This design was run with a modified .lib file in place of the original IHP SG13G2 PDK's. Gate delays, capacitances and power were changed (see the excerpt below), so these are not the results of the original IHP SG13G2. The PDK's .lef, .gds and wire RC files are unchanged.

[config.mk]
export PLATFORM = ihp-sg13g2
export DESIGN_NAME = johnson_led_ctrl_flat
export DESIGN_NICKNAME = d
export VERILOG_FILES = /design/src/rtl/johnson_led_ctrl_pkg.sv /design/src/rtl/johnson_led_ctrl_if.sv /design/src/rtl/johnson_led_ctrl_tick_gen.sv /design/src/rtl/johnson_led_ctrl.sv /design/src/flat_wrapper.sv
export SDC_FILE = /design/constraint.sdc
export NUM_CORES = 1
export LEC_CHECK = 0
export BUFFER_PORTS_ARGS = -buffer_cell sg13g2_buf_1
export CORE_MARGIN = 25
export CORE_UTILIZATION = 40
export CTS_CLUSTER_DIAMETER = 40
export DETAILED_ROUTE_END_ITERATION = 6
export GPL_ROUTABILITY_DRIVEN = 1
export LIB_FILES = /design/modified/sg13g2_stdcell_typ_1p20V_25C.lib
export PLACE_DENSITY = 0.67
export SLEW_MARGIN = 15
export SYNTH_ARGS = -nofsm -noshare
export SYNTH_HDL_FRONTEND = slang
export SYNTH_SLANG_ARGS = --single-unit
export TNS_END_PERCENT = 30
[constraint.sdc]
create_clock -name clk -period 3.5 [get_ports clk]
set_clock_uncertainty 0.1 [all_clocks]
set_input_delay 0.35 -clock clk [delete_from_list [all_inputs] [get_ports clk]]
set_output_delay 0.35 -clock clk [all_outputs]
set_load 0.01 [all_outputs]
[src/rtl/johnson_led_ctrl_pkg.sv]
// Shared encodings for the Johnson LED controller: FSM states and shift direction.
package johnson_pkg;

    // Controller states; the spare code 2'd3 is treated as a fault and recovers to S_IDLE.
    typedef enum logic [1:0] {
        S_IDLE  = 2'd0,
        S_RUN   = 2'd1,
        S_PAUSE = 2'd2
    } state_t;

    // Pattern shift direction as presented on dir_o.
    typedef enum logic {
        DIR_LEFT  = 1'b0,
        DIR_RIGHT = 1'b1
    } dir_t;

endpackage

[src/rtl/johnson_led_ctrl_if.sv]
// Key-level inputs and LED-side outputs of the Johnson LED controller.
interface johnson_led_ctrl_if #(
    parameter int LED_W = 4
);
    logic             run_en;     // debounced toggle level: 1 = run, 0 = pause
    logic             dir_en;     // debounced toggle level: each transition reverses direction
    logic [LED_W-1:0] led;        // Johnson pattern, active-high
    logic             step_tick;  // 1-cycle pulse in the cycle led takes a new value
    logic             dir_o;      // 0 = shift left, 1 = shift right

    // Key side drives the enables and observes the pattern.
    modport master (
        output run_en, dir_en,
        input  led, step_tick, dir_o
    );

    // Controller side consumes the enables and drives the pattern.
    modport slave (
        input  run_en, dir_en,
        output led, step_tick, dir_o
    );
endinterface

[src/rtl/johnson_led_ctrl_tick_gen.sv]
// Prescaler: counts enabled cycles and pulses tick on the cycle the count wraps.
module tick_gen #(
    parameter int TICK_CNT = 25_000_000,
    parameter int CNT_W    = 25
) (
    input  logic clk,
    input  logic rst_n,
    input  logic en,
    output logic tick
);
    localparam logic [CNT_W-1:0] LAST = CNT_W'(TICK_CNT - 1);

    logic [CNT_W-1:0] cnt_q;

    // Tick is combinational so the caller can register its effect on the same edge the count wraps.
    assign tick = en && (cnt_q == LAST);

    // Count enabled cycles, wrap to zero at LAST; hold the value while disabled.
    always_ff @(posedge clk or negedge rst_n) begin
        // NOTE: sequential state uses non-blocking assignments so every flop samples pre-edge values.
        if (!rst_n) begin
            cnt_q <= '0;
        end else if (en) begin
            cnt_q <= tick ? '0 : cnt_q + CNT_W'(1);
        end
    end
endmodule

[src/rtl/johnson_led_ctrl.sv]
// Johnson LED controller: run/pause FSM, direction toggle from key edges,
// prescaled stepping of a twisted-ring register with illegal-code recovery.
module johnson_led_ctrl
    import johnson_pkg::*;
#(
    parameter int LED_W    = 4,
    parameter int TICK_CNT = 25_000_000,
    parameter int CNT_W    = 25
) (
    input  logic              clk,
    input  logic              rst_n,
    johnson_led_ctrl_if.slave bus
);
    state_t           state_q, state_d;
    dir_t             dir_q;
    logic             dir_en_r;
    logic             dir_flip;
    logic             cnt_en;
    logic             tick;
    logic             step_q;
    logic             led_legal;
    logic [LED_W-1:0] led_q, led_d;

    tick_gen #(
        .TICK_CNT (TICK_CNT),
        .CNT_W    (CNT_W)
    ) u_tick_gen (
        .clk   (clk),
        .rst_n (rst_n),
        .en    (cnt_en),
        .tick  (tick)
    );

    // Any level change on the direction key since last cycle is one reversal request.
    assign dir_flip = bus.dir_en ^ dir_en_r;

    // A Johnson code has at most one 0/1 boundary between adjacent bits; anything else is corrupt.
    assign led_legal = $countones(led_q[LED_W-2:0] ^ led_q[LED_W-1:1]) <= 1;

    // Next FSM state and prescaler enable; counting happens only while running with run_en still high.
    always_comb begin
        // NOTE: every always_comb output gets a default first so no path leaves it unassigned (no latch).
        state_d = state_q;
        cnt_en  = 1'b0;
        case (state_q)
            S_IDLE:  if (bus.run_en) state_d = S_RUN;
            S_RUN: begin
                if (bus.run_en) cnt_en  = 1'b1;
                else            state_d = S_PAUSE;
            end
            S_PAUSE: if (bus.run_en) state_d = S_RUN;
            default: state_d = S_IDLE;
        endcase
    end

    // Next pattern: shift in the current direction, or clear a corrupt code back to all-zeros.
    always_comb begin
        led_d = led_q;
        if (!led_legal)
            led_d = '0;
        else if (dir_q == DIR_LEFT)
            led_d = {led_q[LED_W-2:0], ~led_q[LED_W-1]};
        else
            led_d = {~led_q[0], led_q[LED_W-1:1]};
    end

    // State, direction, edge-detect history, step pulse and pattern register.
    always_ff @(posedge clk or negedge rst_n) begin
        if (!rst_n) begin
            state_q  <= S_IDLE;
            dir_q    <= DIR_LEFT;
            dir_en_r <= 1'b0;
            step_q   <= 1'b0;
            led_q    <= '0;
        end else begin
            state_q  <= state_d;
            dir_en_r <= bus.dir_en;
            step_q   <= tick;
            // A step on the same edge as a flip still uses the old direction.
            if (dir_flip) dir_q <= (dir_q == DIR_LEFT) ? DIR_RIGHT : DIR_LEFT;
            if (tick)     led_q <= led_d;
        end
    end

    assign bus.led       = led_q;
    assign bus.step_tick = step_q;
    assign bus.dir_o     = dir_q;
endmodule

[src/flat_wrapper.sv]
// flat-port wrapper written by rule: the top's interface ports become plain ports
module johnson_led_ctrl_flat import johnson_pkg::*;
#(
    parameter int LED_W    = 4,
    parameter int TICK_CNT = 25_000_000,
    parameter int CNT_W    = 25
)
  (clk, rst_n, bus_run_en, bus_dir_en, bus_led, bus_step_tick, bus_dir_o);
  johnson_led_ctrl_if #(.LED_W(LED_W)) bus_i ();
  input  logic clk;
  input  logic rst_n;
  input wire logic [$bits(bus_i.run_en)-1:0] bus_run_en;
  input wire logic [$bits(bus_i.dir_en)-1:0] bus_dir_en;
  output wire logic [$bits(bus_i.led)-1:0] bus_led;
  output wire logic [$bits(bus_i.step_tick)-1:0] bus_step_tick;
  output wire logic [$bits(bus_i.dir_o)-1:0] bus_dir_o;
  assign bus_i.run_en = bus_run_en;
  assign bus_i.dir_en = bus_dir_en;
  assign bus_led = bus_i.led;
  assign bus_step_tick = bus_i.step_tick;
  assign bus_dir_o = bus_i.dir_o;
  johnson_led_ctrl #(.LED_W(LED_W), .TICK_CNT(TICK_CNT), .CNT_W(CNT_W)) u_core (.clk(clk), .rst_n(rst_n), .bus(bus_i));
endmodule
[ihp-sg13g2_excerpts/config.mk]
# From ihp-sg13g2/config.mk (excerpt)
# The design's config.mk overrides what is set with ?=.
export DONT_USE_CELLS += \
sg13g2_lgcp_1 \
sg13g2_sighold \
sg13g2_slgcp_1 \
sg13g2_dfrbp_2
export IO_PLACER_V ?= Metal2
export IO_PLACER_H ?= Metal3
export MIN_ROUTING_LAYER    ?= Metal2
export MAX_ROUTING_LAYER    ?= Metal5
[ihp-sg13g2_excerpts/tech.lef]
# From ihp-sg13g2/lef/sg13g2_tech.lef (excerpt)
LAYER Metal1
  TYPE ROUTING ;
  DIRECTION HORIZONTAL ;
  PITCH 0.42 ;
  WIDTH 0.16 ;
END Metal1
LAYER Metal2
  TYPE ROUTING ;
  DIRECTION VERTICAL ;
  PITCH 0.48 ;
  WIDTH 0.20 ;
END Metal2
LAYER Metal3
  TYPE ROUTING ;
  DIRECTION HORIZONTAL ;
  PITCH 0.42 ;
  WIDTH 0.20 ;
END Metal3
LAYER Metal4
  TYPE ROUTING ;
  DIRECTION VERTICAL ;
  PITCH 0.48 ;
  WIDTH 0.20 ;
END Metal4
LAYER Metal5
  TYPE ROUTING ;
  DIRECTION HORIZONTAL ;
  PITCH 0.42 ;
  WIDTH 0.20 ;
END Metal5
# From ihp-sg13g2/lef/sg13g2_stdcell.lef (excerpt)
SITE CoreSite
  CLASS CORE ;
  SIZE 0.48 BY 3.78 ;
END CoreSite
[ihp-sg13g2_excerpts/setRC.tcl]
# From ihp-sg13g2/setRC.tcl (excerpt)
# kohm/um and pF/um, for estimates until the routed wires are extracted.
set_layer_rc -layer Metal2 -resistance 2.53519E-03 -capacitance 1.69121E-04
set_layer_rc -layer Metal3 -resistance 1.54329E-03 -capacitance 1.82832E-04
set_layer_rc -layer Metal4 -resistance 6.31424E-04 -capacitance 1.66454E-04
set_layer_rc -layer Metal5 -resistance 6.84051E-04 -capacitance 8.57431E-05
set_wire_rc -signal -resistance 2.07259E-03 -capacitance 1.73072E-04
set_wire_rc -clock -resistance 2.48603E-03 -capacitance 1.44812E-04
[ihp-sg13g2_excerpts/modified/cells.lib]
/* modified .lib (not the original values) */
/* Excerpt of the modified library that the flow read. Cells: for some kinds of gate, the type with
   the most total area after synthesis of the first run. Some cells of the worst setup path after
   synthesis of the first run are included. Some of that path's arcs have their delay table, with
   only the index points near the path's slews and loads. Where several tables fit an arc's edges,
   the slowest sets its delay; tables that set no delay on this path are left out. The other tables
   are samples, cut to their first index points. Other cells, attributes and tables are omitted. */
/* /design/modified/sg13g2_stdcell_typ_1p20V_25C.lib (modified) */
library (sg13g2_stdcell_typ_1p20V_25C) {
  delay_model : table_lookup;
  capacitive_load_unit (1,pf);
  leakage_power_unit : "1pW";
  time_unit : "1ns";
  voltage_unit : "1V";
  nom_voltage : 1.2;
  power_lut_template (POWER_7x7ds1) {
    variable_1 : input_transition_time;
    variable_2 : total_output_net_capacitance;
  }
  lu_table_template (TIMING_DELAY_7x7ds1) {
    variable_1 : input_net_transition;
    variable_2 : total_output_net_capacitance;
  }
  power_lut_template (passive_POWER_7x1ds1) {
    variable_1 : input_transition_time;
  }
  cell (sg13g2_a21o_1) {
    area : 12.7008;
    pin (X) {
      direction : "output";
      function : "((A1*A2)+B1)";
      max_capacitance : 0.3;
      timing () {
        related_pin : "B1";
        timing_sense : positive_unate;
        timing_type : combinational;
        when : "(A1 * !A2)";
        cell_fall (TIMING_DELAY_7x7ds1) {
          index_1 ("0.0186, 0.0966");
          index_2 ("0.001, 0.0234");
          values ( \
            "0.129802, 0.222844", \
            "0.176472, 0.27005" \
          );
        }
      }
    }
    pin (A1) {
      direction : "input";
      capacitance : 0.00222842;
      rise_capacitance : 0.00222218;
      fall_capacitance : 0.00223466;
    }
    pin (A2) {
      direction : "input";
      capacitance : 0.00230202;
      rise_capacitance : 0.00233814;
      fall_capacitance : 0.00226589;
    }
    pin (B1) {
      direction : "input";
      capacitance : 0.00215794;
      rise_capacitance : 0.00221069;
      fall_capacitance : 0.00210519;
    }
  }
  cell (sg13g2_a21oi_1) {
    area : 9.072;
    cell_leakage_power : 75.5548;
    pin (Y) {
      direction : "output";
      function : "!((A1*A2)+B1)";
      max_capacitance : 0.3;
    }
    pin (A1) {
      direction : "input";
      capacitance : 0.00247141;
      rise_capacitance : 0.00244845;
      fall_capacitance : 0.00249437;
    }
    pin (A2) {
      direction : "input";
      capacitance : 0.00250058;
      rise_capacitance : 0.00253857;
      fall_capacitance : 0.00246259;
    }
    pin (B1) {
      direction : "input";
      capacitance : 0.0023602;
      rise_capacitance : 0.00241802;
      fall_capacitance : 0.00230239;
    }
  }
  cell (sg13g2_and2_1) {
    area : 9.072;
    cell_leakage_power : 97.7031;
    pin (X) {
      direction : "output";
      function : "(A*B)";
      max_capacitance : 0.3;
      timing () {
        related_pin : "A";
        timing_sense : positive_unate;
        timing_type : combinational;
        cell_rise (TIMING_DELAY_7x7ds1) {
          index_1 ("0.0186, 0.0966");
          index_2 ("0.001, 0.0234");
          values ( \
            "0.11138, 0.226938", \
            "0.165458, 0.282652" \
          );
        }
      }
    }
    pin (A) {
      direction : "input";
      capacitance : 0.0019832;
      rise_capacitance : 0.00198461;
      fall_capacitance : 0.00198178;
    }
    pin (B) {
      direction : "input";
      capacitance : 0.00197817;
      rise_capacitance : 0.00201981;
      fall_capacitance : 0.00193654;
    }
  }
  cell (sg13g2_buf_4) {
    area : 14.5152;
    pin (X) {
      direction : "output";
      function : "A";
      max_capacitance : 1.2;
      timing () {
        related_pin : "A";
        timing_sense : positive_unate;
        timing_type : combinational;
        cell_fall (TIMING_DELAY_7x7ds1) {
          index_1 ("0.0186, 0.0966, 0.174, 0.3294");
          index_2 ("0.001, 0.0936");
          values ( \
            "0.0618202, 0.12538", \
            "0.0988466, 0.163404", \
            "0.12328, 0.189903", \
            "0.158048, 0.229466" \
          );
        }
      }
    }
    pin (A) {
      direction : "input";
      capacitance : 0.00336896;
      rise_capacitance : 0.00351187;
      fall_capacitance : 0.00322605;
    }
  }
  cell (sg13g2_buf_8) {
    area : 23.5872;
    cell_leakage_power : 838.155;
    pin (X) {
      direction : "output";
      function : "A";
      max_capacitance : 2.4;
    }
    pin (A) {
      direction : "input";
      capacitance : 0.00779486;
      rise_capacitance : 0.00792505;
      fall_capacitance : 0.00766468;
    }
  }
  cell (sg13g2_dfrbpq_1) {
    area : 48.9888;
    cell_leakage_power : 490.095;
    pin (Q) {
      direction : "output";
      function : "IQ";
      max_capacitance : 0.3;
      timing () {
        related_pin : "CLK";
        timing_sense : non_unate;
        timing_type : rising_edge;
        cell_rise (TIMING_DELAY_7x7ds1) {
          index_1 ("0.0186, 0.0966");
          index_2 ("0.001, 0.0234");
          values ( \
            "0.223526, 0.316825", \
            "0.277253, 0.371374" \
          );
        }
      }
    }
    pin (CLK) {
      direction : "input";
      capacitance : 0.00196647;
      rise_capacitance : 0.00210824;
      fall_capacitance : 0.00180108;
      internal_power () {
        rise_power (passive_POWER_7x1ds1) {
          index_1 ("0.0186, 0.0966");
          values ( \
            "0.0086165, 0.00831519" \
          );
        }
      }
    }
    pin (D) {
      direction : "input";
      capacitance : 0.00100793;
      rise_capacitance : 0.00100077;
      fall_capacitance : 0.0010151;
    }
    pin (RESET_B) {
      direction : "input";
      capacitance : 0.00361153;
      rise_capacitance : 0.00361858;
      fall_capacitance : 0.00360565;
    }
    ff (IQ,IQN) {
      clear : "RESET_B'";
      clocked_on : "CLK";
      next_state : "D";
    }
  }
  cell (sg13g2_inv_1) {
    area : 5.4432;
    cell_leakage_power : 49.1425;
    pin (Y) {
      direction : "output";
      function : "!(A)";
      max_capacitance : 0.3;
    }
    pin (A) {
      direction : "input";
      capacitance : 0.00240866;
      rise_capacitance : 0.00245213;
      fall_capacitance : 0.0023652;
    }
  }
  cell (sg13g2_inv_8) {
    area : 18.144;
    pin (Y) {
      direction : "output";
      function : "!(A)";
      max_capacitance : 2.4;
      timing () {
        related_pin : "A";
        timing_sense : negative_unate;
        timing_type : combinational;
        cell_rise (TIMING_DELAY_7x7ds1) {
          index_1 ("0.0186, 0.0966");
          index_2 ("0.001, 0.1872, 0.312");
          values ( \
            "0.0240076, 0.124403, 0.188278", \
            "0.0441729, 0.186712, 0.253171" \
          );
        }
      }
    }
    pin (A) {
      direction : "input";
      capacitance : 0.0188586;
      rise_capacitance : 0.0191958;
      fall_capacitance : 0.0185214;
    }
  }
  cell (sg13g2_mux2_1) {
    area : 18.144;
    cell_leakage_power : 251.266;
    pin (X) {
      direction : "output";
      function : "(!S*A0)+(S*A1)";
      max_capacitance : 0.3;
      timing () {
        related_pin : "S";
        timing_sense : negative_unate;
        timing_type : combinational;
        when : "(A0 * !A1)";
        cell_fall (TIMING_DELAY_7x7ds1) {
          index_1 ("0.0186, 0.0966");
          index_2 ("0.001, 0.0234, 0.039");
          values ( \
            "0.151082, 0.223106, 0.262484", \
            "0.187471, 0.259417, 0.298928" \
          );
        }
      }
    }
    pin (A0) {
      direction : "input";
      capacitance : 0.00189077;
      rise_capacitance : 0.00191965;
      fall_capacitance : 0.00186189;
    }
    pin (A1) {
      direction : "input";
      capacitance : 0.00196153;
      rise_capacitance : 0.00199029;
      fall_capacitance : 0.00193278;
    }
    pin (S) {
      direction : "input";
      capacitance : 0.00343421;
      rise_capacitance : 0.00346568;
      fall_capacitance : 0.00340274;
    }
  }
  cell (sg13g2_nand4_1) {
    area : 10.8864;
    cell_leakage_power : 59.5217;
    pin (Y) {
      direction : "output";
      function : "!(A*B*C*D)";
      max_capacitance : 0.3;
      timing () {
        related_pin : "B";
        timing_sense : negative_unate;
        timing_type : combinational;
        cell_fall (TIMING_DELAY_7x7ds1) {
          index_1 ("0.0966, 0.174, 0.3294, 0.6408");
          index_2 ("0.001, 0.0234");
          values ( \
            "0.113612, 0.329033", \
            "0.135177, 0.364566", \
            "0.166337, 0.429189", \
            "0.210192, 0.536434" \
          );
        }
      }
      internal_power () {
        related_pin : "D";
        rise_power (POWER_7x7ds1) {
          index_1 ("0.0186, 0.0966");
          index_2 ("0.001, 0.0234");
          values ( \
            "0.00276899, 0.00272451", \
            "0.0025291, 0.00262581" \
          );
        }
      }
    }
    pin (A) {
      direction : "input";
      capacitance : 0.0024978;
      rise_capacitance : 0.00252515;
      fall_capacitance : 0.00247043;
    }
    pin (B) {
      direction : "input";
      capacitance : 0.002619;
      rise_capacitance : 0.00270307;
      fall_capacitance : 0.00253491;
    }
    pin (C) {
      direction : "input";
      capacitance : 0.00263529;
      rise_capacitance : 0.00273043;
      fall_capacitance : 0.00254016;
    }
    pin (D) {
      direction : "input";
      capacitance : 0.00260943;
      rise_capacitance : 0.0027155;
      fall_capacitance : 0.00250336;
    }
  }
  cell (sg13g2_nor2_1) {
    area : 7.2576;
    cell_leakage_power : 54.7295;
    pin (Y) {
      direction : "output";
      function : "!(A+B)";
      max_capacitance : 0.3;
    }
    pin (A) {
      direction : "input";
      capacitance : 0.00252376;
      rise_capacitance : 0.00250011;
      fall_capacitance : 0.00254742;
    }
    pin (B) {
      direction : "input";
      capacitance : 0.00242282;
      rise_capacitance : 0.002484;
      fall_capacitance : 0.00236163;
    }
  }
  cell (sg13g2_nor3_2) {
    area : 16.3296;
    pin (Y) {
      direction : "output";
      function : "!(A+B+C)";
      max_capacitance : 0.6;
      timing () {
        related_pin : "B";
        timing_sense : negative_unate;
        timing_type : combinational;
        cell_rise (TIMING_DELAY_7x7ds1) {
          index_1 ("0.174, 0.3294");
          index_2 ("0.001, 0.0468");
          values ( \
            "0.115224, 0.360389", \
            "0.135217, 0.41589" \
          );
        }
      }
    }
    pin (A) {
      direction : "input";
      capacitance : 0.00478054;
      rise_capacitance : 0.00472595;
      fall_capacitance : 0.00483514;
    }
    pin (B) {
      direction : "input";
      capacitance : 0.00477399;
      rise_capacitance : 0.00477262;
      fall_capacitance : 0.00477536;
    }
    pin (C) {
      direction : "input";
      capacitance : 0.00462464;
      rise_capacitance : 0.00476681;
      fall_capacitance : 0.00448245;
    }
  }
  cell (sg13g2_o21ai_1) {
    area : 9.072;
    cell_leakage_power : 129.173;
    pin (Y) {
      direction : "output";
      function : "!((A1+A2)*B1)";
      max_capacitance : 0.3;
      timing () {
        related_pin : "A1";
        timing_sense : negative_unate;
        timing_type : combinational;
        cell_rise (TIMING_DELAY_7x7ds1) {
          index_1 ("0.0186, 0.0966");
          index_2 ("0.001, 0.0234, 0.039");
          values ( \
            "0.0728572, 0.243753, 0.360773", \
            "0.10393, 0.279075, 0.396402" \
          );
        }
      }
    }
    pin (A1) {
      direction : "input";
      capacitance : 0.00262981;
      rise_capacitance : 0.00270206;
      fall_capacitance : 0.00255756;
    }
    pin (A2) {
      direction : "input";
      capacitance : 0.00260567;
      rise_capacitance : 0.00275148;
      fall_capacitance : 0.00245985;
    }
    pin (B1) {
      direction : "input";
      capacitance : 0.00250351;
      rise_capacitance : 0.0025737;
      fall_capacitance : 0.00243332;
    }
  }
  cell (sg13g2_or3_1) {
    area : 12.7008;
    cell_leakage_power : 118.265;
    pin (X) {
      direction : "output";
      function : "(A+B+C)";
      max_capacitance : 0.3;
      timing () {
        related_pin : "A";
        timing_sense : positive_unate;
        timing_type : combinational;
        cell_rise (TIMING_DELAY_7x7ds1) {
          index_1 ("0.0186, 0.0966");
          index_2 ("0.001, 0.0234");
          values ( \
            "0.0845689, 0.173178", \
            "0.138129, 0.227255" \
          );
        }
      }
    }
    pin (A) {
      direction : "input";
      capacitance : 0.00233481;
      rise_capacitance : 0.00234433;
      fall_capacitance : 0.00232529;
    }
    pin (B) {
      direction : "input";
      capacitance : 0.00227487;
      rise_capacitance : 0.00230794;
      fall_capacitance : 0.00224179;
    }
    pin (C) {
      direction : "input";
      capacitance : 0.00216277;
      rise_capacitance : 0.00224945;
      fall_capacitance : 0.0020761;
    }
  }
  cell (sg13g2_xnor2_1) {
    area : 14.5152;
    cell_leakage_power : 198.662;
    pin (Y) {
      direction : "output";
      function : "!(A^B)";
      max_capacitance : 0.3;
      timing () {
        related_pin : "A";
        timing_sense : non_unate;
        timing_type : combinational;
        cell_rise (TIMING_DELAY_7x7ds1) {
          index_1 ("0.0186, 0.0966, 0.174");
          index_2 ("0.001, 0.0234");
          values ( \
            "0.0685391, 0.234883", \
            "0.103242, 0.275415", \
            "0.124799, 0.310422" \
          );
        }
      }
      internal_power () {
        related_pin : "B";
        rise_power (POWER_7x7ds1) {
          index_1 ("0.0186, 0.0966");
          index_2 ("0.001, 0.0234, 0.039");
          values ( \
            "0.00676146, 0.00673336, 0.00657996", \
            "0.00647485, 0.00660885, 0.00657629" \
          );
        }
      }
    }
    pin (A) {
      direction : "input";
      capacitance : 0.00483474;
      rise_capacitance : 0.00486328;
      fall_capacitance : 0.0048062;
    }
    pin (B) {
      direction : "input";
      capacitance : 0.00437595;
      rise_capacitance : 0.00439426;
      fall_capacitance : 0.00435763;
    }
  }
}
Results with the modified .lib:
# After elaboration in Yosys (flattened, before gate mapping)
# Cells that the tools add are included.
dict set report classes {
  n_mul 0
  eq_ne 5
  n_lt_le_gt_ge 1
  reduce_logical 4
  n_shift 0
  n_bitwise 4
  n_addsub 3
  div 0
  mux 9
}
# operator count
set ops {}
lappend ops {{$add 32x1->32} 1}
lappend ops {{$le 32x2->1 const B} 1}
lappend ops {{$add 25x1->25 const B} 1}
lappend ops {{$eq 25x25->1 const B} 1}
lappend ops {{$mux 25} 1}
lappend ops {{$mux 4} 2}
lappend ops {{$mux 2} 2}
lappend ops {{$pmux 2 s2} 1}
lappend ops {{$mux 1} 3}
lappend ops {{$xor 3x3->3} 1}
lappend ops {{$add 1x1->2} 1}
lappend ops {{$eq 2x1->1 const B} 1}
lappend ops {{$eq 2x2->1 const B} 1}
lappend ops {{$logic_not 2->1} 1}
lappend ops {{$ne 2x1->1 const B} 1}
lappend ops {{$ne 2x2->1 const B} 1}
lappend ops {{$not 1->1} 2}
lappend ops {{$reduce_and 2->1} 1}
lappend ops {{$reduce_or 2->1} 1}
lappend ops {{$logic_and 1x1->1} 1}
lappend ops {{$xor 1x1->1} 1}
dict set report word_totals {
  ramBits 0
  output_inout_bits 6
  in_bits 4
  wordCells 32
  romBits 0
  n_memories 0
  reg_bits 34
  latch_bits 0
}

# Longest topological paths before layout
# Gate-level depths: netlist of the first run.
dict set report depth {
  word_depth 5
  mapped_depth 8
  mapped_depth_nobuf 6
}

# Modules after synthesis
# A second synthesis of the first run with hierarchy kept.
dict set report hier_totals {
  cells_unflattened 187
  hier_area_um2 3127.8
}
# module n_inst cells_per_inst seq_area_each_um2 area_each_um2
set modules_own_cells {}
lappend modules_own_cells {tick_gen 1 143 1224.7 2371.3}
lappend modules_own_cells {johnson_led_ctrl 1 44 440.9 756.5}

# Worst setup path before layout of the first run
# OpenSTA, ideal clock, no wires.
dict set report synth_path {
  path_kind {input to register}
  from {input bus_run_en}
  to {register u_core.led_q[2], in the netlist u_core.bus.led[2]}
  setup_time_ns 0.175
  required_ns 3.225
  cell_stages 7
  arrival_ns 1.364
  path_buffers 1
  slack_ns 1.861
  cell_sequence {nand3b_1 nor3_2 nand4_1 buf_4 inv_8 mux2_1 a21o_1}
}
dict set report synth_between {
  elab_chain_cells 3
}
# element line
set synth_rtl {}
lappend synth_rtl {{from (decl)} flat_wrapper.sv:12} ;# input wire logic [$bits(bus_i.run_en)-1:0] bus_run_en;
lappend synth_rtl {{$mux 1} johnson_led_ctrl.sv:48} ;# if (bus.run_en) cnt_en = 1'b1;
lappend synth_rtl {{$mux 1} johnson_led_ctrl.sv:45} ;# case (state_q)
lappend synth_rtl {{$logic_and 1x1->1} johnson_led_ctrl_tick_gen.sv:16} ;# assign tick = en && (cnt_q == LAST);
lappend synth_rtl {{to (signal assigned)} johnson_led_ctrl.sv:81} ;# if (tick) led_q <= led_d;
lappend synth_rtl {{to (decl)} johnson_led_ctrl.sv:22} ;# logic [LED_W-1:0] led_q, led_d;
# Every way passes these cells.
# A chain may end at the register's enable or synchronous reset.

# Final worst setup path of the first run
dict set report layout_path {
  from {register u_core.state_q[1]}
  to {register u_core.led_q[0], in the netlist u_core.bus.led[0]}
}
dict set report layout_between {
  elab_chain_cells 3
}
# element line
set layout_rtl {}
lappend layout_rtl {{from (decl)} johnson_led_ctrl.sv:14} ;# state_t state_q, state_d;
lappend layout_rtl {{from (signal assigned)} johnson_led_ctrl.sv:76} ;# state_q <= state_d;
lappend layout_rtl {{$eq 2x1->1} johnson_led_ctrl.sv:45}
lappend layout_rtl {{$mux 1} johnson_led_ctrl.sv:45}
lappend layout_rtl {{$logic_and 1x1->1} johnson_led_ctrl_tick_gen.sv:16}
# Every way passes these cells.

# The excerpt's cells in the synthesized netlist of the first run
# cell count area_um2
set synth_cell_usage {}
lappend synth_cell_usage {dfrbpq_1 34 1665.6}
lappend synth_cell_usage {xnor2_1 16 232.2}
lappend synth_cell_usage {nand4_1 11 119.8}
lappend synth_cell_usage {nor2_1 15 108.9}
lappend synth_cell_usage {and2_1 7 63.5}
lappend synth_cell_usage {o21ai_1 7 63.5}
lappend synth_cell_usage {inv_1 9 49.0}
lappend synth_cell_usage {nor3_2 3 49.0}
lappend synth_cell_usage {a21oi_1 5 45.4}
lappend synth_cell_usage {mux2_1 2 36.3}
lappend synth_cell_usage {buf_8 1 23.6}
lappend synth_cell_usage {inv_8 1 18.1}
lappend synth_cell_usage {buf_4 1 14.5}
lappend synth_cell_usage {a21o_1 1 12.7}
lappend synth_cell_usage {or3_1 1 12.7}
lappend synth_cell_usage {{types not in the excerpt (10)} 48 478.9}
lappend synth_cell_usage {{all cells} 162 2993.7}

# Worst setup path after synthesis of the first run, arc by arc
# OpenSTA, ideal clock, no wires.
dict set report synth_path_start {
  path_kind {input to register}
  input_arrival_ns 0.3500
}
# cell arc edges input_slew_ns fanout load_cap_pF arc_delay_ns
set synth_arcs {}
lappend synth_arcs {nand3b_1 {C -> Y} {rise -> fall} 0.0000 5 0.0165 0.1727}
lappend synth_arcs {nor3_2 {B -> Y} {fall -> rise} 0.1906 6 0.0179 0.2093}
lappend synth_arcs {nand4_1 {B -> Y} {rise -> fall} 0.1818 1 0.0032 0.1597}
lappend synth_arcs {buf_4 {A -> X} {fall -> fall} 0.1227 7 0.0338 0.1302}
lappend synth_arcs {inv_8 {A -> Y} {fall -> rise} 0.0430 4 0.0166 0.0398}
lappend synth_arcs {mux2_1 {S -> X} {rise -> fall} 0.0303 1 0.0021 0.1601}
lappend synth_arcs {a21o_1 {B1 -> X} {fall -> fall} 0.0390 1 0.0010 0.1421}
dict set report synth_capture {
  arrival_ns 1.3638
  required_ns 3.2253
  slack_ns 1.8615
}

Results with the modified .lib:
==> results of run 1 <==
cell usage after synthesis:
cell type,instances,area share (%)
a21o_1,1,0.42
a21oi_1,5,1.5
a22oi_1,2,0.72
and2_1,7,2.1
and3_1,3,1.3
buf_4,1,0.48
buf_8,1,0.79
dfrbpq_1,34,56
inv_1,9,1.6
inv_8,1,0.61
mux2_1,2,1.2
nand2_1,11,2.7
nand2b_1,2,0.61
nand3_1,8,2.4
nand3b_1,1,0.42
nand4_1,11,4.0
nor2_1,15,3.6
nor2b_1,5,1.5
nor3_1,5,1.5
nor3_2,3,1.6
nor4_1,4,1.5
o21ai_1,7,2.1
or3_1,1,0.42
xnor2_1,16,7.8
xor2_1,7,3.4
power breakdown:
part	internal, uW	total (uW)	switching (uW)
Sequential	440	460	19.7
Combinational	22.4	44.8	22.3
Clock	128	206	78.1
logic make-up (layout without fill, tap and decap cells):
| kind of cell | Yosys count | count (layout) | share of synthesized area (%) |
|---|---|---|---|
| flip-flops | 34 | 34 | 55.6 |
| buffers and inverters | 12 | 42 | 3.52 |
| AND/OR/NAND/NOR | 76 | 76 | 23.7 |
| XOR/XNOR | 23 | 23 | 11.2 |
| multiplexers | 2 | 2 | 1.21 |
| AO/OA/AOI/OAI | 15 | 15 | 4.79 |
state kept, by name (all words and copies together), names as in the netlist:
signal,cells
u_core.state_q,2
u_core.u_tick_gen.cnt_q,25
u_core.dir_en_r,1
u_core.bus.step_tick,1
u_core.bus.dir_o,1
u_core.bus.led,4
final cells by class:
cell class,count,share of cell area [%]
clock buffers,15,5.35
inverters,10,2.06
multi-input cells,116,37.6
flip-flops and latches,34,51.2
repair buffers,17,3.79
per-stage QoR:
step	util (%)	std cells	area [um^2]
3_3_place_gp	43.1	177	3080
2_1_floorplan	-	162	2990
5_1_grt	45.5	192	3250
4_1_cts	45.5	192	3250
6_report	45.5	192	3250
3_5_place_dp	43.1	177	3080
routing by layer:
metal | vias up | track usage [%] | wire, um
Metal2 | 563 | 9.08 | 2320
Metal3 | 20 | 5.87 | 2010
Metal4 | 0 | 0 | 49
Metal1 | 637 | - | -
Metal5 | - | 0 | 0
worst min path at each step:
| stage | endpoint | slack (ns) |
|---|---|---|
| finish | u_core.dir_en_r | 0.15 |
| global route | u_core.dir_en_r | 0.14 |
| CTS | u_core.dir_en_r | 0.14 |
| detailed placement | u_core.u_tick_gen.cnt_q[5] | 0.29 |
| global placement | u_core.u_tick_gen.cnt_q[5] | 0.27 |
| floorplan | u_core.u_tick_gen.cnt_q[5] | 0.26 |
==> results.txt, run 1 <==
- Largest incremental delay on the critical path: 0.59 ns
- Number of cells upsized or downsized after cts: 0
- The congestion estimate from routability-driven global placement came to 0.472.
- The first detailed-routing pass ran for 5 iterations.
- The number of max-fanout violations in the final report is 0.
* Via density per instance: 6.35
- Area delta synth->final: 8.67%
- Setup repair after global routing left no endpoint under its margin.
- After synthesis the cells add up to 0.00299 mm^2.
* Number of placement rows: 22
* CTS tree: built
* Worst-Margin Slew: 0.608 ns
- All-Layer GR Usage: 3.65%
- The post-route netlist has 6.77% of its cells at a drive strength greater than 1.
* Hold-fix buffers at CTS: 0
- Endpoint class of the critical path: flop
- The signal on the critical path passes through nand3b_1, nor3_2, nand4_1, inv_8, buf_1, nand4_1, nand3_1.
- In this run the power density over the cells is 218 mW/mm^2.
* Grt total ovfl: 0
- CP startpoint: u_core.state_q[1]
- Leaving out fill and tap cells, the most frequent cell in the layout is dfrbpq_1.
- The sequential cells in the finished layout cover a total of 0.00167 mm^2.
- After clock tree synthesis, the clock-pin slew on the worst setup and hold paths is 0.04 ns.
- TAP cells: 0
- Antenna violations before repair: 0
- Worst relative slew slack: 75.8%
- When the netlist entered floorplanning its net count stood at 166.
- The total area inside the core boundary comes to 0.00715 mm^2.
* Setup ws final: 1.34 ns
- The flow ran to the end, and the final reports show no timing, DRC or antenna violations.
- Die area: 0.0186 mm^2
- Max-cap violations: 0
- Critical path peak fanout: 8
- The cell family contributing the most delay on the critical path is simple AND/OR/NAND/NOR gates.
* Starting Density: 41.9%
- Post-route DRC violation count: 0
* Number of buffers added for setup after CTS: 0
- 0 antenna diodes ended up in the layout.
* Worst path bufs/invs: 2
- Critical Setup Path Class: flop to flop
* Final Hold Violating Endpoints: 0
- Via count of the first global-routing pass: 1266
* Die X-Extent: 137 um
- Synthesis instantiated 25 different standard cells from the library.
* Worst hold path startpoint: bus_dir_en
- After layout, the worst path uses 61.7% of the clock period.
- Critical Path End: u_core.bus.led[0]
* Post-layout nets: 192
- The final layout contains routed wiring with a total length of 4380 um.
- Worst hold path stage count: 1
- Portion of the post-synthesis area used by sequential elements: 55.6%
- Number of top-level design ports: 10
* Filler Cell Count: 427
- At the worst endpoint, the arrival time is 2.10 ns.
* Yosys synthesis warning count: 1
- Hold timing on the final database bottoms out at a slack of 0.152 ns.
* Minimum clock period after layout: 2.16 ns
- The slowest stage of the critical path is the nand4_1 cell.
- Slew Limit Fails: 0
- At the later pin of the worst-skew pair, clock insertion delay measures 0.21 ns.
- Largest vdd supply drop: 1.25 mV
* Cell type with the highest occurrence count on the critical path: nand4_1
* Launching point of the worst reg2reg path: u_core.state_q[1]
- The detail route stage leaves a number of antenna-violating nets equal to 0.
* Type of element launching the critical path: flop
* Synthesized flop and latch total: 34
- Wire length per cell: 22.8 um
* Number of port buffers: 9
* End of the worst register-to-register path: u_core.bus.led[0]
- Pin count of the biggest net entering global routing: 9
* Post-DP HPWL: 3310 um
* Worst Reg2Reg Path Length in Cells: 7
- The multi-input combinational cells in the finished layout cover a total of 0.00122 mm^2.
- Number of levels the H-tree was split into: 3
- Maximum frequency from static timing analysis: 463 MHz
- Post-synthesis area per instance: 18.5 um^2
- Synthesis handed over a netlist of 162 instances.
- The clock passes through at most 2 buffers.
- Summed over all cells, the static leakage comes to 0.275 uW.
* Endpoints failing setup: 0
- Buffers inserted during clock tree synthesis total 9.
* CTS sink count: 34
- Setup total negative slack on the finished layout was measured at 0 ns.
* Die Y-Extent: 137 um
- Commonest non-fill, non-tap cells in the layout: 34 x dfrbpq_1, 23 x buf_1, 16 x xnor2_1
- The first global-routing pass estimated 7370 um of wire.
- Detailed-route via count: 1220
* Register-to-register setup slack: 1.34 ns
* Cell count along the critical path: 7
* Overall power: 711 uW
* Clock Root Buffer: buf_4
- Worst setup slack before clock tree synthesis: 1.23 ns
- For this block, the initial DRC count from the detailed router was 55.
- Required arrival time at the worst endpoint: 3.44 ns
- The min-delay analysis places its worst path in the category primary input to flop.
No activity file was read; power rests on OpenSTA's default activity.
==> inputs of run 2 (changes only) <==
- ABC_AREA: unset -> 1
- clock period: 3.5 -> 2.1 ns (I/O delays scaled with it)
Results with the modified .lib:
==> results.txt, run 2 <==
- Status: completed (unchanged)
- Filler Cell Count: 426 (was 427)
- The part of the total power dissipated in the clock network came to 27.9% (was 29.0%).
* Clock Root Buffer: buf_4 (unchanged)
- Die Y-Extent: 136 um (was 137 um)
* CTS sink count: 34 (unchanged)
* Clock latency at the later pin of the worst-skew pair: 0.21 ns (about the same)
- The count of boundary I/O pins came to 10 (unchanged).
- The number of clock buffers inserted by TritonCTS came to 9 (unchanged).
* Type of element launching the critical path: flop (unchanged)
* Number of placement rows: 22 (unchanged)
* Overall power: 1240 uW (was 711 uW)
- The overall die area came to 0.0186 mm^2 (about the same).
- The area added between synthesis and finish was 13.1% (was 8.67%).
* Pin count of the biggest net entering global routing: 9 (unchanged)
- Critical path peak fanout: 5 (was 8)
- Yosys cell types: 21 (was 25)
* Final instance area: 0.00337 mm^2 (was 0.00325 mm^2)
- Via count of the first global-routing pass: 1306 (was 1266)
- The maximum VDD drop was 3.15 mV (was 1.25 mV).
* Number of iterations in the first detailed-routing pass: 4 (was 5)
- The DRC marker count from the first detailed-route iteration was 43 (was 55).
- Static leakage power: 0.263 uW (was 0.275 uW)
- Detailed-route via count: 1283 (was 1220)
- Starting Density: 42.0% (was 41.9%)
* Top area cells in the synthesized netlist: dfrbpq_1 56%, nor2_1 6.1%, nor3_1 4.9% (was dfrbpq_1 56%, xnor2_1 7.8%, nand4_1 4.0%)
* Synthesized flop and latch total: 34 (unchanged)
* Worst relative slew slack: 91.5% (was 75.8%)
- The number of endpoints with negative hold slack in the final report came to 0 (unchanged).
* Routability congestion estimate: 0.446 (was 0.472)
- The arrival time of the worst setup path came to 1.86 ns (was 2.10 ns).
- The residual DRC count is 0 (unchanged).
- The cell type with the largest total area after synthesis was dfrbpq_1 (unchanged).
* Post-layout nets: 223 (was 192)
- Logic gate share of total power: 9.1% (was 6.3%)
* Wire length per cell: 20.1 um (was 22.8 um)
- Final sum of negative setup slack: 0 ns (unchanged)
* Power density of the placed cells: 367 mW/mm^2 (was 218 mW/mm^2)
- Flip-flop count of the largest register after layout: 25 (unchanged)
- Hold Crit Class: primary input to flop (unchanged)
- The power share of the sequential group came to 63.0% (was 64.7%).
- The clock-pin slew on the worst setup and hold paths came to 0.04 ns (about the same).
* Via density per instance: 5.75 (was 6.35)
- The number of max-fanout violations in the final report is 0 (unchanged).
- The commonest register cell after synthesis is dfrbpq_1 (unchanged).
- Leading cell type in the layout, fill and taps excluded: dfrbpq_1 (unchanged)
- The net switching component of the power was 224 uW (was 120 uW).
* Worst setup slack before clock tree synthesis: 0.0949 ns (was 1.23 ns)
* Number of buffers on the longest clock path: 2 (unchanged)
- CTS tree: built (unchanged)
* Number of diodes added for antenna fixing: 0 (unchanged)
- The count of mapped cells out of synthesis was 182 (was 162).
* Top reg by flops: u_core.u_tick_gen.cnt_q (unchanged)
- The total wire length after detailed routing is 4490 um (was 4380 um).
- Commonest non-fill, non-tap cells in the layout: 34 x dfrbpq_1, 30 x buf_1, 25 x inv_1 (was 34 x dfrbpq_1, 23 x buf_1, 16 x xnor2_1)
- The most repeated cell in the gate-level netlist after synthesis was dfrbpq_1 (unchanged).
- The slew at the pin closest to its max-slew limit came to 0.212 ns (was 0.608 ns).
- Std-Cell Core Area: 0.00711 mm^2 (was 0.00715 mm^2)
- The area share of the largest cell type after synthesis came to 55.8% (was 55.6%).
- All-Layer GR Usage: 3.67% (was 3.65%)
- The max-capacitance violation count is 0 (unchanged).
- The residual antenna-violating net count after detailed routing is 0 (unchanged).
- The share of the yosys chip area belonging to registers came to 55.8% (was 55.6%).
* Commonest cells in the netlist: 34 x dfrbpq_1, 25 x inv_1, 25 x nor2_1, 19 x nand2_1, 16 x nor3_1 (was 34 x dfrbpq_1, 16 x xnor2_1, 15 x nor2_1, 11 x nand2_1, 11 x nand4_1)
* Placed Cells incl. Taps: 204 (was 177)
- Maximum frequency from static timing analysis: 520 MHz (was 463 MHz)
- Slew Limit Fails: 0 (unchanged)
- The count of buffers from port buffering came to 9 (unchanged).
- Ratio of final minimum period to clock period: 91.6% (was 61.7%)
* Endpoint class of the critical path: flop (unchanged)
- The critical path class was flop to flop (unchanged).
- Number of levels the H-tree was split into: 3 (unchanged)
- The number of warnings issued by yosys was 1 (unchanged).
* Post-synthesis area per instance: 16.4 um^2 (was 18.5 um^2)
- Required arrival time at the worst endpoint: 2.03 ns (was 3.44 ns)
* Die X-Extent: 136 um (was 137 um)
* Switching power share of the total: 18.1% (was 16.9%)
* Minimum clock period after layout: 1.92 ns (was 2.16 ns)
- Cell Area, Synth: 0.00298 mm^2 (was 0.00299 mm^2)
- The cell area reported after detailed placement was 0.00314 mm^2 (was 0.00308 mm^2).
- The share of cells above drive strength 1 is 11.2% (was 6.77%).
- Setup ws final: 0.176 ns (was 1.34 ns)
- The detailed-placement wirelength estimate came to 3350 um (was 3310 um).
* Antenna violations before repair: 0 (unchanged)
* Grt total ovfl: 0 (unchanged)
- Non-filler cells in the finished layout: 223 (was 192)
- The number of setup violations in the final report is 0 (unchanged).
- The number of tap cells added at floorplan is 0 (unchanged).
* Wire length of the first global-routing pass: 7430 um (was 7370 um)
- Internal power: 1010 uW (was 590 uW)
- Number of nets produced by synthesis: 186 (was 166)
==> run 2: changes by cell type in the layout (fill, tap and decap cells not counted), sizes merged, moves of 2 or more <==
cell   delta
and2      -7
nor2     +11
buf       +9
nand2     +9
inv      +18
nor3     +15
xnor2     -7
nand4     -6
xor2      -3
mux2      -2
and3      -2
a22oi     -2
==> run 2: metrics by stage <==
step / util, % / hold slack (ns)
2_1_floorplan: - / 0.156
6_report: 47.5 / 0.0725
3_5_place_dp: 44.2 / 0.232
3_3_place_gp: 44.2 / 0.234
5_1_grt: 47.5 / 0.0627
4_1_cts: 46.7 / 0.00684
==> run 2: layer usage <==
layer | routed length, um | vias to the layer above | GRT usage (%)
Metal1 | - | 697 | -
Metal2 | 2300 | 563 | 8.39
Metal3 | 2110 | 23 | 6.26
Metal4 | 86 | 0 | 0.304
Metal5 | 0 | - | 0
==> run 2: logic make-up (layout without fill, tap and decap cells) <==
family / count (synthesis) / count (layout) / share of synthesized area [%]
buffers and inverters: 29 / 70 / 5.78
DFF: 34 / 34 / 55.8
xor gates and xnor gates: 13 / 13 / 6.33
and+or+nand+nor: 93 / 93 / 28.1
AOI/OAI and AO/OA: 13 / 13 / 3.95
==> run 2: power groups by stage <==
stage / logic (uW) / registers (uW) / clock network (uW)
after floorplan: 72.7 / 782 / 0
after global placement: 111 / 784 / 0
after detailed placement: 111 / 788 / 0
after CTS: 113 / 780 / 352
after global routing: 129 / 786 / 383
final: 113 / 779 / 345
==> run 2: area by class of cell <==
cell class	instances	area [um^2]	area share (%)
clock buffer	15	174	5.16
inverter	28	165	4.90
multi-input combinational	119	1160	34.4
sequential	34	1670	49.4
timing repair buffer	27	209	6.19
==> run 2: final timing paths <==
kind	cells past startpoint	from	endpoint	slack (ns)
worst max-delay path	11	u_core.u_tick_gen.cnt_q[3]	u_core.u_tick_gen.cnt_q[23]	0.18
worst min-delay path	2	bus_run_en	u_core.state_q[1]	0.07
worst max register to register	11	u_core.u_tick_gen.cnt_q[3]	u_core.u_tick_gen.cnt_q[23]	0.18
worst min register to register	2	u_core.u_tick_gen.cnt_q[21]	u_core.u_tick_gen.cnt_q[21]	0.31
max in group asynchronous	2	rst_n	u_core.state_q[1]	1.35
min in group asynchronous	1	rst_n	u_core.u_tick_gen.cnt_q[22]	0.26
==> run 2: critical path, cell delays in order (launching register included) <==
cell	delay, ns
dfrbpq_1	0.29
inv_1	0.08
nor3_2	0.14
nand4_1	0.22
nor3_2	0.16
nand4_1	0.14
buf_2	0.13
nor3_2	0.09
nand3_1	0.16
nor2_1	0.12
nor2_1	0.06
nor2_1	0.06
==> run 2: timing repair <==
item                                    4_1_cts  5_1_grt
setup buffers                                 0        3
hold buffers                                  0        1
hold endpoints to repair                      0        1
gates resized for setup                       0        4
endpoints found under the setup margin        0       12
==> inputs of run 3 (changes only) <==
- CELL_PAD_IN_SITES_DETAIL_PLACEMENT: unset -> 0
- CELL_PAD_IN_SITES_GLOBAL_PLACEMENT: unset -> 1
- CORE_MARGIN: 25 -> 20
- PLACE_DENSITY: 0.67 -> 0.78
Results with the modified .lib:
==> results.txt, run 3 (same netlist as run 2, synthesis figures left out) <==
* Critical Setup Path Class: flop to flop (unchanged)
- The first-pass detailed-route iteration total was 4 (unchanged).
- Cells along the critical path: nand2_2, nor3_2, nand4_1, nor3_2, nand2_2, nor3_2, nand3_1, buf_2, nor3_2, nand3_1, nand2_1, nor2_2 (was inv_1, nor3_2, nand4_1, nor3_2, nand4_1, buf_2, nor3_2, nand3_1, nor2_1, nor2_1, nor2_1)
* Area delta synth->final: 13.5% (was 13.1%)
- The clock tree from TritonCTS is built (unchanged).
- Switching power share of the total: 17.9% (was 18.1%)
- The antenna diode count came to 0 (unchanged).
- Largest incremental delay on the critical path: 0.29 ns (about the same)
- The highest achievable clock rate is 509 MHz (was 520 MHz).
- The number of buffers and inverters on the critical path was 1 (was 2).
- Antenna violations before repair: 0 (unchanged)
- Fraction of final layout cells sized beyond drive strength 1: 13.3% (was 11.2%)
- Critical path peak fanout: 4 (was 5)
- Clock latency at the later pin of the worst-skew pair: 0.21 ns (about the same)
- Worst-Margin Slew: 0.237 ns (was 0.212 ns)
- The number of endpoints with negative hold slack in the final report came to 0 (unchanged).
* Wire length per cell: 19.6 um (was 20.1 um)
- The number of hold-repair buffers added at the cts stage came to 0 (unchanged).
- Clock-pin slew on the worst setup and hold paths: 0.04 ns (about the same)
- Final sum of negative setup slack: 0 ns (unchanged)
* Detailed-routing wirelength on Metal2: 2410 um (was 2300 um)
* Number of top-level design ports: 10 (unchanged)
- The largest net degree at the start of global routing is 9 (unchanged).
* Grt total ovfl: 0 (unchanged)
- Std-Cell Core Area: 0.00715 mm^2 (was 0.00711 mm^2)
- The root cell of the clock tree was buf_4 (unchanged).
- Required arrival time at the worst endpoint: 2.05 ns (was 2.03 ns)
- CTS sink count: 34 (unchanged)
- Leading cell type in the layout, fill and taps excluded: buf_1 (was dfrbpq_1)
- Flip-flop count of the largest register after layout: 25 (unchanged)
- The number of max-fanout violations in the final report was 0 (unchanged).
- Starting Density: 41.7% (was 42.0%)
* Hold Crit Class: primary input to flop (unchanged)
- The final layout net count is 225 (was 223).
- Wire length of the first global-routing pass: 7240 um (was 7430 um)
* Post-DP HPWL: 3140 um (was 3350 um)
- The DRC marker count from the first detailed-route iteration is 68 (was 43).
- Via density per instance: 5.64 (was 5.75)
- The number of clock buffers inserted by TritonCTS is 9 (unchanged).
* Top reg by flops: u_core.u_tick_gen.cnt_q (unchanged)
- The total wire length after detailed routing came to 4400 um (was 4490 um).
- The routed length on Metal3 is 1970 um (was 2110 um).
* Worst relative slew slack: 90.6% (was 91.5%)
- Post-route DRC violation count: 0 (unchanged)
- The number of setup violations in the final report came to 0 (unchanged).
* Cell type with the highest occurrence count on the critical path: nor3_2
- The number of pins exceeding their max-slew limit in the final report is 0 (unchanged).
- The capturing element type of the critical path was a flop (unchanged).
* Die X-Extent: 126 um (was 136 um)
- TAP cells: 0 (unchanged)
- Commonest non-fill, non-tap cells in the layout: 32 x buf_1, 31 x dfrbpq_1, 25 x nor2_1 (was 34 x dfrbpq_1, 30 x buf_1, 25 x inv_1).
- The power share of the sequential group came to 63.9% (was 63.0%).
* Routability congestion estimate: 0.473 (was 0.446)
- Multi-input logic area: 0.00115 mm^2 (was 0.00116 mm^2)
* Hold_ws: 0.0180 ns (was 0.0725 ns)
- Status: completed (unchanged)
- The residual antenna-violating net count after detailed routing is 0 (unchanged).
- The total Metal4 wirelength after detailed routing was 23 um (was 86 um).
- The max-capacitance violation count was 0 (unchanged).
- The shortest clock period the worst path allows after layout was 1.97 ns (was 1.92 ns).
- The count of buffers from port buffering is 9 (unchanged).
* Filler Cell Count: 431 (was 426)
- The maximum VDD drop was 2.63 mV (was 3.15 mV).
* Ratio of final minimum period to clock period: 93.6% (was 91.6%)
- The internal power is 1010 uW (about the same).
- The arrival time of the worst setup path was 1.92 ns (was 1.86 ns).
- The net switching component of the power is 221 uW (was 224 uW).
* Static leakage power: 0.265 uW (was 0.263 uW)
- The overall fraction of global-route tracks in use came to 4.15% (was 3.67%).
- Setup ws final: 0.134 ns (was 0.176 ns)
* Detailed-route via count: 1270 (was 1283)
* Die area: 0.0160 mm^2 (was 0.0186 mm^2)
- Worst path slowest cell: dfrbpq_2 (was dfrbpq_1)
- The kind of cell adding the most delay to the critical path is simple AND/OR/NAND/NOR gates (unchanged).
* Register area: 0.00167 mm^2 (about the same)
- Number of levels the H-tree was split into: 3 (unchanged)
- The buffer depth of the longest clock path came to 2 (unchanged).
- The number of global-route vias before repair was 1303 (was 1306).
* Number of placement rows: 22 (unchanged)
- Logic gate share of total power: 8.5% (was 9.1%)
- Die Y-Extent: 126 um (was 136 um)
* Power density of the placed cells: 365 mW/mm^2 (was 367 mW/mm^2)
- The type of origin of the critical path is a flop (unchanged).
* Worst setup slack before clock tree synthesis: 0.0222 ns (was 0.0949 ns)
* Share of total power in the clock network: 27.6% (was 27.9%)
[run 3: worst paths after layout]
| kind | startpoint | to | slack (ns) | cells after the start |
|---|---|---|---|---|
| worst min register to register | u_core.u_tick_gen.cnt_q[3] | u_core.u_tick_gen.cnt_q[3] | 0.31 | 1 |
| worst max register to register | u_core.u_tick_gen.cnt_q[0] | u_core.u_tick_gen.cnt_q[24] | 0.13 | 12 |
| worst max-delay path | u_core.u_tick_gen.cnt_q[0] | u_core.u_tick_gen.cnt_q[24] | 0.13 | 12 |
| max in group asynchronous | rst_n | u_core.u_tick_gen.cnt_q[11] | 1.21 | 3 |
| worst min-delay path | bus_dir_en | u_core.dir_en_r | 0.02 | 1 |
| min in group asynchronous | rst_n | u_core.bus.led[1] | 0.24 | 1 |
[run 3: repair_timing]
action,in CTS,in global routing
resized for setup,0,6
setup buffers,0,9
setup endpoints to repair,0,12
[run 3: final cells by class]
class | instances | area share [%]
flip-flops and latches | 34 | 49.4
multi-input cells | 119 | 34.0
repair buffers | 29 | 6.54
clock buffers | 15 | 5.14
inverters | 28 | 4.93
[run 3: worst reg2reg max path, delay by kind of cell (launching register included)]
kind | cells | stage delay, ns
simple gates | 11 | 1.29
flops | 1 | 0.29
buf+inv | 1 | 0.12
[run 3: layer usage]
metal / global-route usage [%] / share of wire (%) / vias to the layer above
Metal5: 0 / 0 / -
Metal4: 0 / 0.52 / 0
Metal3: 7.16 / 45 / 8
Metal2: 9.72 / 55 / 562
Metal1: - / - / 700
[run 3: stage by stage]
| step | util (%) | cell area, um^2 | power [uW] | std cells |
|---|---|---|---|---|
| 3_5_place_dp | 43.8 | 3130 | 894 | 201 |
| 2_1_floorplan | - | 2980 | 855 | 182 |
| 3_3_place_gp | 43.8 | 3130 | 893 | 201 |
| 6_report | 47.4 | 3390 | 1240 | 225 |
| 5_1_grt | 47.4 | 3390 | 1300 | 225 |
| 4_1_cts | 46.2 | 3300 | 1240 | 216 |
[run 3: power by group through the flow]
stage	clock network, uW	logic, uW	registers (uW)
finish	341	105	789
global route	379	123	796
CTS	350	104	784
detailed placement	0	104	790
global placement	0	101	791
floorplan	0	72.7	782
